## config.mk

```make
export PLATFORM = asap7
export DESIGN_NAME = hex_scanner
export DESIGN_NICKNAME = d
export VERILOG_FILES = /design/src/rtl/hex_scan_pkg.sv /design/src/rtl/hex_scanner_tick_gen.sv /design/src/rtl/hex_scanner.sv
export SDC_FILE = /design/constraint.sdc
export NUM_CORES = 1
export LEC_CHECK = 0
export ABC_AREA = 1
export BUFFER_PORTS_ARGS = -buffer_cell BUFx2_ASAP7_75t_R
export CORE_MARGIN = 1
export CORE_UTILIZATION = 59
export CORNER = TC
export CTS_BUF_LIST = BUFx4_ASAP7_75t_R BUFx8_ASAP7_75t_R BUFx16f_ASAP7_75t_R
export DETAILED_ROUTE_END_ITERATION = 6
export PLACE_DENSITY = 0.81
export SLEW_MARGIN = 5
export SYNTH_ARGS = -nofsm -noshare
export SYNTH_HDL_FRONTEND = slang
export SYNTH_SLANG_ARGS = --single-unit
```

## constraint.sdc

```tcl
# times in ps, capacitances in fF
create_clock -name clk -period 320 [get_ports clk]
set_input_delay 16 -clock clk [delete_from_list [all_inputs] [get_ports clk]]
set_output_delay 16 -clock clk [all_outputs]
set_load 1 [all_outputs]
```

## src/rtl/hex_scan_pkg.sv

```systemverilog
// Shared types and constants for the hex_scanner display multiplexer.
// Digit-count default, digit-index and nibble types, plus a width helper.
package hex_scan_pkg;

    localparam int NUM_DIGITS_DEF = 8;
    localparam int DIGIT_IDX_W    = (NUM_DIGITS_DEF > 1) ? $clog2(NUM_DIGITS_DEF) : 1;

    typedef logic [DIGIT_IDX_W-1:0] digit_idx_t;
    typedef logic [3:0]             nibble_t;

    // Counter width that stays at least one bit for degenerate ranges.
    function automatic int safe_clog2(input int n);
        return (n > 1) ? $clog2(n) : 1;
    endfunction

endpackage

```

## src/rtl/hex_scanner_tick_gen.sv

```systemverilog
// Refresh divider: counts 0..REFRESH_DIV-1 and raises tick on the last count,
// wrapping to 0 on the same edge. REFRESH_DIV=1 gives a tick every cycle.
module tick_gen
    import hex_scan_pkg::*;
#(
    parameter int REFRESH_DIV = 50000
) (
    input  logic clk,
    input  logic rst_n,
    output logic tick
);

    localparam int               CNT_W = safe_clog2(REFRESH_DIV);
    localparam logic [CNT_W-1:0] LAST  = CNT_W'(REFRESH_DIV - 1);

    logic [CNT_W-1:0] cnt_q;
    logic [CNT_W-1:0] cnt_d;

    always_comb begin
        tick  = (cnt_q == LAST);
        cnt_d = tick ? '0 : cnt_q + 1'b1;
    end

    always_ff @(posedge clk or negedge rst_n) begin
        if (!rst_n) begin
            cnt_q <= '0;
        end else begin
            cnt_q <= cnt_d;
        end
    end

endmodule

```

## src/rtl/hex_scanner.sv

```systemverilog
// Multiplexed hex display scanner with a one-deep load buffer applied only at
// frame boundaries. Define HEX_SCANNER_LZ_BLANK_EN to blank leading zero digits.
module hex_scanner
    import hex_scan_pkg::*;
#(
    parameter int REFRESH_DIV = 50000,
    parameter int NUM_DIGITS  = NUM_DIGITS_DEF
) (
    input  logic                    clk,
    input  logic                    rst_n,
    input  logic [4*NUM_DIGITS-1:0] load_data,
    input  logic                    load_valid,
    output logic                    load_ready,
    output nibble_t                 digit_val,
    output logic [NUM_DIGITS-1:0]   digit_en_n,
    output logic                    frame_done
);

    localparam int               IDX_W    = safe_clog2(NUM_DIGITS);
    localparam logic [IDX_W-1:0] LAST_IDX = IDX_W'(NUM_DIGITS - 1);

    logic                    tick;
    logic                    boundary;
    logic                    xfer;
    logic [IDX_W-1:0]        idx_q,          idx_d;
    logic [4*NUM_DIGITS-1:0] shown_q,        shown_d;
    logic [4*NUM_DIGITS-1:0] pending_q,      pending_d;
    logic                    pending_full_q, pending_full_d;
    logic                    frame_done_q,   frame_done_d;
    logic [NUM_DIGITS-1:0]   en_raw_n;
    nibble_t                 val_raw;

    tick_gen #(
        .REFRESH_DIV (REFRESH_DIV)
    ) u_tick_gen (
        .clk   (clk),
        .rst_n (rst_n),
        .tick  (tick)
    );

    always_comb begin
        boundary       = tick && (idx_q == LAST_IDX);
        xfer           = load_valid && !pending_full_q;
        idx_d          = idx_q;
        shown_d        = shown_q;
        pending_d      = pending_q;
        pending_full_d = pending_full_q;
        frame_done_d   = boundary;

        if (tick) begin
            idx_d = (idx_q == LAST_IDX) ? '0 : idx_q + 1'b1;
        end
        // A full buffer drains at the boundary; an empty one can only fill,
        // so a load landing on the boundary edge waits one more frame.
        if (boundary && pending_full_q) begin
            shown_d        = pending_q;
            pending_full_d = 1'b0;
        end
        if (xfer) begin
            pending_d      = load_data;
            pending_full_d = 1'b1;
        end
    end

    always_ff @(posedge clk or negedge rst_n) begin
        if (!rst_n) begin
            idx_q          <= '0;
            shown_q        <= '0;
            pending_q      <= '0;
            pending_full_q <= 1'b0;
            frame_done_q   <= 1'b0;
        end else begin
            idx_q          <= idx_d;
            shown_q        <= shown_d;
            pending_q      <= pending_d;
            pending_full_q <= pending_full_d;
            frame_done_q   <= frame_done_d;
        end
    end

    generate
        for (genvar gi = 0; gi < NUM_DIGITS; gi++) begin : g_en
            assign en_raw_n[gi] = (idx_q != IDX_W'(gi));
        end
    endgenerate

    assign val_raw    = shown_q[{idx_q, 2'b00} +: 4];
    assign load_ready = !pending_full_q;
    assign frame_done = frame_done_q;

`ifdef HEX_SCANNER_LZ_BLANK_EN
    logic [NUM_DIGITS-1:0] zero_from;
    logic                  blank;

    generate
        for (genvar gi = 0; gi < NUM_DIGITS; gi++) begin : g_zero
            assign zero_from[gi] = (shown_q[4*NUM_DIGITS-1:4*gi] == '0);
        end
    endgenerate

    assign blank      = (idx_q != '0) && zero_from[idx_q];
    assign digit_en_n = blank ? '1 : en_raw_n;
    assign digit_val  = blank ? '0 : val_raw;
`else
    assign digit_en_n = en_raw_n;
    assign digit_val  = val_raw;
`endif

endmodule
```

[Word-level counts from Yosys, hierarchy flattened]
Cells that the tools add are included.
Operators by class
  divide/modulo/power cells: 0
  add/sub/neg operators: 2
  $lt $le $gt $ge: 0
  shifts and indexed selects: 1
  multiply operators: 0
  reductions and logical operators: 6
  equal/unequal tests: 9
  bitwise logic cells: 0
  mux-type cells: 4
Operators by type and width (count)
  indexed part select 32 x 6 -> 4 bit: 1
  adder 16 x 1 -> 16 bit, second input constant: 1
  == test 16 bit, second input constant: 1
  two-way mux 16 bit: 1
  != test 3 bit, second input constant: 4
  != test 3 x 2 -> 1 bit, second input constant: 2
  adder 3 x 1 -> 3 bit, second input constant: 1
  == test 3 bit, second input constant: 1
  logical AND 1 bit: 3
  two-way mux 3 bit: 1
  != test 3 x 1 -> 1 bit, second input constant: 1
  nonzero test 3 bit: 1
  two-way mux 1 bit: 2
  nonzero test 2 bit: 1
  logical NOT 1 bit: 1
Word-level totals
  register bits: 85
  memories kept: 0
  output and inout port bits: 14
  bits in writable memories: 0
  latch bits: 0
  memory bits (read-only): 0

[Depth between registers and ports, before layout]
Gate-level depths: netlist of run 1.
  depth in word-level cells: 5
  mapped depth: 8

[Hierarchy]
A second synthesis of run 1 with hierarchy kept.
Unflattened totals
  cells, all modules: 454
  area, all modules: 69.576 um^2
By module, submodules not included
  hex_scanner: cells an instance 342, times used 1, area each 52.984 um^2
  tick_gen: cells an instance 112, times used 1, area each 16.592 um^2

[Worst setup path after synthesis of run 1]
Ideal clock, no wire load.
  path kind: reg-to-reg
  start point: register u_tick_gen.cnt_q[0]
  end point: register shown_q[10]
  slack: 62.7 ps
  arrival: 229.7 ps
  library setup time: 27.6 ps
  stages on the path, launching flop included: 8
  data required time: 292.4 ps
  cells stage by stage: DFFASRHQNx1 NOR2x2 NAND2x2 NOR2x1 NAND3x2 BUFx6f OAI21x1 OAI21x1
On the way
  word-level cells in the longest chain between the ends: 3
Ends and longest elaborated chain
  start: declaration: RTL line hex_scanner_tick_gen.sv:16  | logic [CNT_W-1:0] cnt_q;
  start signal: assignment: RTL line hex_scanner_tick_gen.sv:28  | cnt_q <= cnt_d;
  == test 16 bit: RTL line hex_scanner_tick_gen.sv:20  | tick = (cnt_q == LAST);
  logical AND 1 bit: RTL line hex_scanner.sv:42  | boundary = tick && (idx_q == LAST_IDX);
  logical AND 1 bit: RTL line hex_scanner.sv:55  | if (boundary && pending_full_q) begin
  end signal: assignment: RTL line hex_scanner.sv:74  | shown_q <= shown_d;
  end: declaration: RTL line hex_scanner.sv:26  | logic [4*NUM_DIGITS-1:0] shown_q, shown_d;
No other way between the ends.
A chain may end at the register's enable or synchronous reset.

[Worst setup path in the final report of run 1]
  start point: register idx_q[1]
  end point: output port digit_val[2]
On the way
  word-level cells in the longest chain between the ends: 1
Ends and longest elaborated chain
  start: declaration: RTL line hex_scanner.sv:25  | logic [IDX_W-1:0] idx_q, idx_d;
  start signal: assignment: RTL line hex_scanner.sv:73  | idx_q <= idx_d;
  indexed part select 32 x 6 -> 4 bit: RTL line hex_scanner.sv:87  | assign val_raw = shown_q[{idx_q, 2'b00} +: 4];
  end: declaration: RTL line hex_scanner.sv:14  | output nibble_t digit_val,
No other way between the ends.

==> results of run 1 <==
==> layout by cell type (no fill, tap or decap), types with 11 or more instances in the layout <==
cell         count
BUFx4           11
NOR2x1          51
DFFASRHQNx1     85
OAI21x1         66
TIEHIx1         85
AND2x2          13
BUFx2          132
AND3x1          18
INVx1           49
NAND2x1         26
AO21x1          36
==> metal layers <==
layer	global-route usage	vias to the layer above
M7	0	-
M6	0	0
M5	0.0416	0
M4	0.0276	42
M3	0.211	279
M2	0.218	2458
M1	-	1712
==> sequential cells by signal (all words and copies together), names as in the netlist <==
| name | count |
|---|---|
| idx_q | 3 |
| shown_q | 32 |
| pending_q | 32 |
| pending_full_q | 1 |
| u_tick_gen.cnt_q | 16 |
| frame_done | 1 |
==> through the flow <==
| stage | instance area [µm²] | hold slack, ps | worst slack (ps) |
|---|---|---|---|
| 2_1_floorplan | 67.9 | -5.16 | 62.7 |
| 3_3_place_gp | 72.9 | 40.5 | 38.2 |
| 3_5_place_dp | 72.9 | 40.8 | 31.6 |
| 4_1_cts | 79.6 | 0.0484 | 9.34 |
| 5_1_grt | 80.8 | 0.276 | 4.45 |
| 6_report | 80.8 | -0.461 | 14.3 |
==> critical path, cell delays in order, from the launching register on <==
cell and delay, ps:
DFFASRHQNx1 77, BUFx3 30, AND2x2 30, AO22x1 34, NOR2x1 15, AOI22x1 15
BUFx2 24
==> power breakdown <==
part | switching [W] | internal, W | leakage, nW
combinational | 0.0000557 | 0.0000672 | 43.9
clock | 0.000103 | 0.0000669 | 1.65
sequential | 0.0000439 | 0.000277 | 13.1
total | 0.000203 | 0.000411 | 58.6
==> repair_timing <==
action	in CTS	in global routing
endpoints found under the hold margin	117	17
hold buffers	67	17
gates resized for setup	1	1
setup buffers	4	0
endpoints found under the setup margin	4	4
==> final cells by class <==
| type | count | area, µm² | area share |
|---|---|---|---|
| flip-flops and latches | 85 | 32.2 | 0.399 |
| clock buffers | 11 | 1.12 | 0.0139 |
| repair buffers | 147 | 11.3 | 0.140 |
| inverters | 52 | 2.33 | 0.0289 |
| well taps | 76 | 2.22 | 0.0274 |
| multi-input cells | 259 | 27.6 | 0.342 |
| tie cells | 85 | 3.72 | 0.0460 |
| clock inverters | 4 | 0.306 | 0.00379 |
==> synth_stat cells <==
cell	instances	area share
NAND3x1	1	0.0025
XOR2x2	9	0.022
DFFASRHQNx1	85	0.50
TIEHIx1	1	0.00068
AND4x1	3	0.0048
BUFx3	5	0.0068
INVx3	1	0.0011
OAI21x1	66	0.12
BUFx6f	7	0.016
NOR2x1	53	0.072
NAND3x2	2	0.0091
AO22x1	8	0.016
INVx1	49	0.033
NAND2x1	26	0.035
OA21x2	1	0.0016
AND3x1	18	0.025
AO21x1	36	0.049
NOR3x1	1	0.0025
AOI22x1	4	0.0091
BUFx2	9	0.010
XNOR2x2	1	0.0025
AND2x2	13	0.018
AND2x4	1	0.0023
AOI21x1	7	0.013
INVx2	2	0.0018
NAND2x2	1	0.0023
NOR2x2	4	0.0091
AOI221x1	4	0.013
==> cells by family (layout without fill, tap and decap cells) <==
| logic type | after synthesis | in the layout | share of synthesized area |
|---|---|---|---|
| buf+inv | 73 | 214 | 0.0692 |
| simple gates | 123 | 123 | 0.182 |
| compound gates | 126 | 126 | 0.221 |
| xor+xnor | 10 | 10 | 0.0250 |
| other cells | 1 | 85 | 0.000681 |
| flops | 85 | 85 | 0.502 |
==> final timing paths <==
path                                                     from                         to  slack (ps)  depth (start not counted)
worst min register to register      pending_q[14]$_DFFE_PN0P_    shown_q[14]$_DFFE_PN0P_          55                          1
worst min-delay path                                    rst_n   pending_q[2]$_DFFE_PN0P_        -0.5                          4
max in group asynchronous                               rst_n  pending_q[30]$_DFFE_PN0P_         252                          4
worst max register to register  u_tick_gen.cnt_q[0]$_DFF_PN0_    shown_q[12]$_DFFE_PN0P_          26                          7
worst max-delay path                     idx_q[1]$_DFFE_PN0P_               digit_val[2]          14                          6
min in group clk                                load_data[12]  pending_q[12]$_DFFE_PN0P_           4                          4
==> results_dict.tcl, run 1 <==
set metrics [dict create \
    outcome "finished, violations left" \
    violations "hold timing" \
    skew_ps 3.93 \
    grt_use_total 0.101 \
    tns_ps 0 \
    cts_inserted_buffers 9 \
    cp.arrival_ps 290 \
    ys_seq_elements 85 \
    dieArea_um2 155 \
    dp_hpwl_um 781 \
    coreArea_um2 106 \
    clock_latency_ps 65 \
    cts_tree "done" \
    utilization 0.760 \
    io_buffers 48 \
    routed-via-count 4491 \
    start_util 0.604 \
    ctsHtreeMaxLevel 3 \
    grt_overflow 0 \
    finalSetupViolations 0 \
    synth_cell_types 28 \
    via_per_inst 6.25 \
    critPathCaptureType "output port" \
    first_iter_violations 112 \
    wl_m2_um 396 \
    worst_ep_required_time_ps 304 \
    yosysSeqAreaShare 0.502 \
    power_w 0.000614 \
    vdd_drop_max_v 0.00379 \
    clock-root-buffer "BUFx4" \
    wl_m3_um 631 \
    power-per-cell-area_nw_per_um2 7590 \
    start_kind "register" \
    firstDrtPassIters 3 \
    die_h_um 12.4 \
    hold_viol_final 2 \
    grt_pass1_vias 4270 \
    p_leak_nw 58.6 \
    cts_sinks 85 \
    grt_max_degree 86 \
    avgSynthCellArea_um2 0.154 \
    postRouteAntennaNets 0 \
    fillers 515 \
    cap_violations 0 \
    worst_slew_pin_slew_ps 189 \
    die_w_um 12.4 \
    io_pins 49 \
    syn-instance-count 418 \
    yosysWarnings 1 \
    grt_pass1_wl_um 1980 \
    grt_setup_unrepaired "false" \
    period_minus_slack_ps 306 \
    route.final.wire_length_um 1190 \
    fin_crit_sh 0.955 \
    fin_nets 674 \
    syn2layout_area_growth_pct 25.9 \
    dr.max_layer_used "M5" \
    dpl.cell_count 617 \
    holdCritPathClass "input port to asynchronous set/reset pin" \
    fmax_mhz 3270 \
    clk_pin_slew_ps 24 \
    synth_area_um2 64.2 \
    antennaDiodeCount 0 \
    drive_above_1_share 0.309 \
    max_slew_margin 0.410 \
    drc 0 \
    path_max_fanout 8 \
    holdWs_ps -0.461 \
    finalNonFillerCells 719 \
    clock_path_buffers 2 \
    maxSlewViolCount 0 \
    m4_length_um 114 \
    crit_type "register to output port" \
    core.rowCount 38 \
    wl_per_cell_um 1.66 \
    place.gp.congestion 0.528 \
]
Note: power is estimated with default switching activity, not from simulation.
==> run 2: changes to the inputs <==
--- a/config.mk
+++ b/config.mk
@@ -7,12 +7,14 @@
 export LEC_CHECK = 0
 export ABC_AREA = 1
 export BUFFER_PORTS_ARGS = -buffer_cell BUFx2_ASAP7_75t_R
+export CELL_PAD_IN_SITES_DETAIL_PLACEMENT = 1
+export CELL_PAD_IN_SITES_GLOBAL_PLACEMENT = 1
 export CORE_MARGIN = 1
-export CORE_UTILIZATION = 59
+export CORE_UTILIZATION = 49
 export CORNER = TC
 export CTS_BUF_LIST = BUFx4_ASAP7_75t_R BUFx8_ASAP7_75t_R BUFx16f_ASAP7_75t_R
 export DETAILED_ROUTE_END_ITERATION = 6
-export PLACE_DENSITY = 0.81
+export PLACE_DENSITY_LB_ADDON = 0.1
 export SLEW_MARGIN = 5
 export SYNTH_ARGS = -nofsm -noshare
 export SYNTH_HDL_FRONTEND = slang
==> results_dict.tcl, run 2 (synthesis results as in run 1) <==
set metrics [dict create \
    outcome "complete, no violations" \
    core.rowCount 42 \
    clock-root-buffer "BUFx4" \
    max_stage_delay_ps 73 \
    first_iter_violations 86 \
    postRouteAntennaNets 0 \
    fmax_mhz 3270 \
    dp_hpwl_um 926 \
    ctsHtreeMaxLevel 3 \
    multiInputGateArea_um2 27.7 \
    wl_per_cell_um 1.88 \
    reg2reg_to "shown_q[24]$_DFFE_PN0P_" \
    worst_ep_required_time_ps 304 \
    p_leak_nw 59.6 \
    clock_path_buffers 2 \
    period_minus_slack_ps 306 \
    via_per_inst 6.23 \
    fin_area_um2 81.8 \
    register_area_um2 32.2 \
    io_pins 49 \
    cap_violations 0 \
    path_max_fanout 10 \
    grt_max_degree 37 \
    critPathCaptureType "output port" \
    skew_ps 5.45 \
    place.gp.congestion 0.533 \
    syn2layout_area_growth_pct 27.4 \
    power_w 0.000634 \
    worst_slew_pin_slew_ps 155 \
    holdCritPathClass "input port to asynchronous set/reset pin" \
    holdWs_ps 0.705 \
    ff2ff_setup_slack_ps 26 \
    vdd_drop_max_v 0.00341 \
    utilization 0.633 \
    cp.arrival_ps 290 \
    clk_pin_slew_ps 24 \
    start_kind "register" \
    power-per-cell-area_nw_per_um2 7750 \
    tns_ps 0 \
    critical_path.cell_chain "BUFx3, NOR2x2, AO22x1, NOR2x1, AOI22x1, BUFx2" \
    grt_use_total 0.0993 \
    largest_registers "pending_q: 32 flops, shown_q: 32 flops, u_tick_gen.cnt_q: 16 flops" \
    drive_above_1_share 0.323 \
    grt_overflow 0 \
    firstDrtPassIters 3 \
    cts_sinks 85 \
    routed-via-count 4601 \
    fillers 1007 \
    cts_tree "done" \
    dieArea_um2 181 \
    final_cell_mix "BUFx2 (138), DFFASRHQNx1 (85), TIEHIx1 (85)" \
    rr_startpoint "u_tick_gen.cnt_q[8]$_DFF_PN0_" \
    r2r_cells 7 \
    cts_inserted_buffers 9 \
    cp_slowest_cell "DFFASRHQNx1" \
    maxSlewViolCount 0 \
    die_h_um 13.4 \
    grt_pass1_vias 4506 \
    critPathLaunch "idx_q[0]$_DFFE_PN0P_" \
    route.final.wire_length_um 1390 \
    fin_crit_sh 0.956 \
    crit_type "register to output port" \
    layout_commonest_cell "BUFx2" \
    finalSetupViolations 0 \
    start_util 0.497 \
    place_area_um2 73.4 \
    die_w_um 13.4 \
    io_buffers 48 \
    hold_viol_final 0 \
    clock_latency_ps 66 \
    grt_pass1_wl_um 2250 \
    antennaDiodeCount 0 \
    fin_nets 684 \
    drc 0 \
    coreArea_um2 129 \
    max_slew_margin 0.517 \
]
-- run 2: cell types whose count changed in the layout (fill, tap and decap cells not counted), sizes merged --
cell	previous run	this run
BUF	158	168
INV	56	57
-- run 2: layout make-up --
cell class | count | area share
clock inverters | 5 | 0.00392
flip-flops and latches | 85 | 0.394
well taps | 84 | 0.0299
clock buffers | 11 | 0.0137
multi-input cells | 259 | 0.339
inverters | 52 | 0.0287
tie cells | 85 | 0.0454
repair buffers | 157 | 0.146
-- run 2: layer usage --
metal	track usage	wire length [µm]	up-vias
M1	-	-	1732
M2	0.223	514	2617
M3	0.207	736	213
M4	0.0257	94	39
M5	0.0306	41	0
M6	0	0	0
M7	0	0	-
-- run 2: timing repair --
action / 4_1_cts / 5_1_grt
hold buffers: 81 / 9
setup endpoints to repair: 4 / 4
resized for setup: 2 / 2
endpoints found under the hold margin: 65 / 9
setup buffers: 2 / 2
-- run 2: worst max-delay path: cells and delay by family (launching register included) --
kind | cells | cell delay, ps
DFF | 1 | 73
and+or+nand+nor | 2 | 43
AOI/OAI and AO/OA | 2 | 51
buffers and inverters | 2 | 57
-- run 2: how the worst max path moves through the flow --
| stage | end | slack, ps |
|---|---|---|
| after floorplan | shown_q[10]$_DFFE_PN0P_ | 63 |
| after global placement | shown_q[30]$_DFFE_PN0P_ | 36 |
| after detailed placement | shown_q[25]$_DFFE_PN0P_ | 33 |
| after CTS | digit_val[2] | 2 |
| after global routing | digit_val[0] | -0.06 |
| final | digit_val[2] | 14 |
-- run 2: where the power goes --
group	total (W)	switching [W]	internal, W
Sequential	0.000320	0.0000431	0.000277
Combinational	0.000141	0.0000604	0.0000801
Clock	0.000174	0.000108	0.0000663
-- run 2: through the flow --
step / instances / setup WS [ps]
3_5_place_dp: 629 / 33.5
5_1_grt: 738 / -0.0562
6_report: 738 / 14.0
3_3_place_gp: 629 / 36.0
2_1_floorplan: 502 / 62.7
4_1_cts: 728 / 1.81
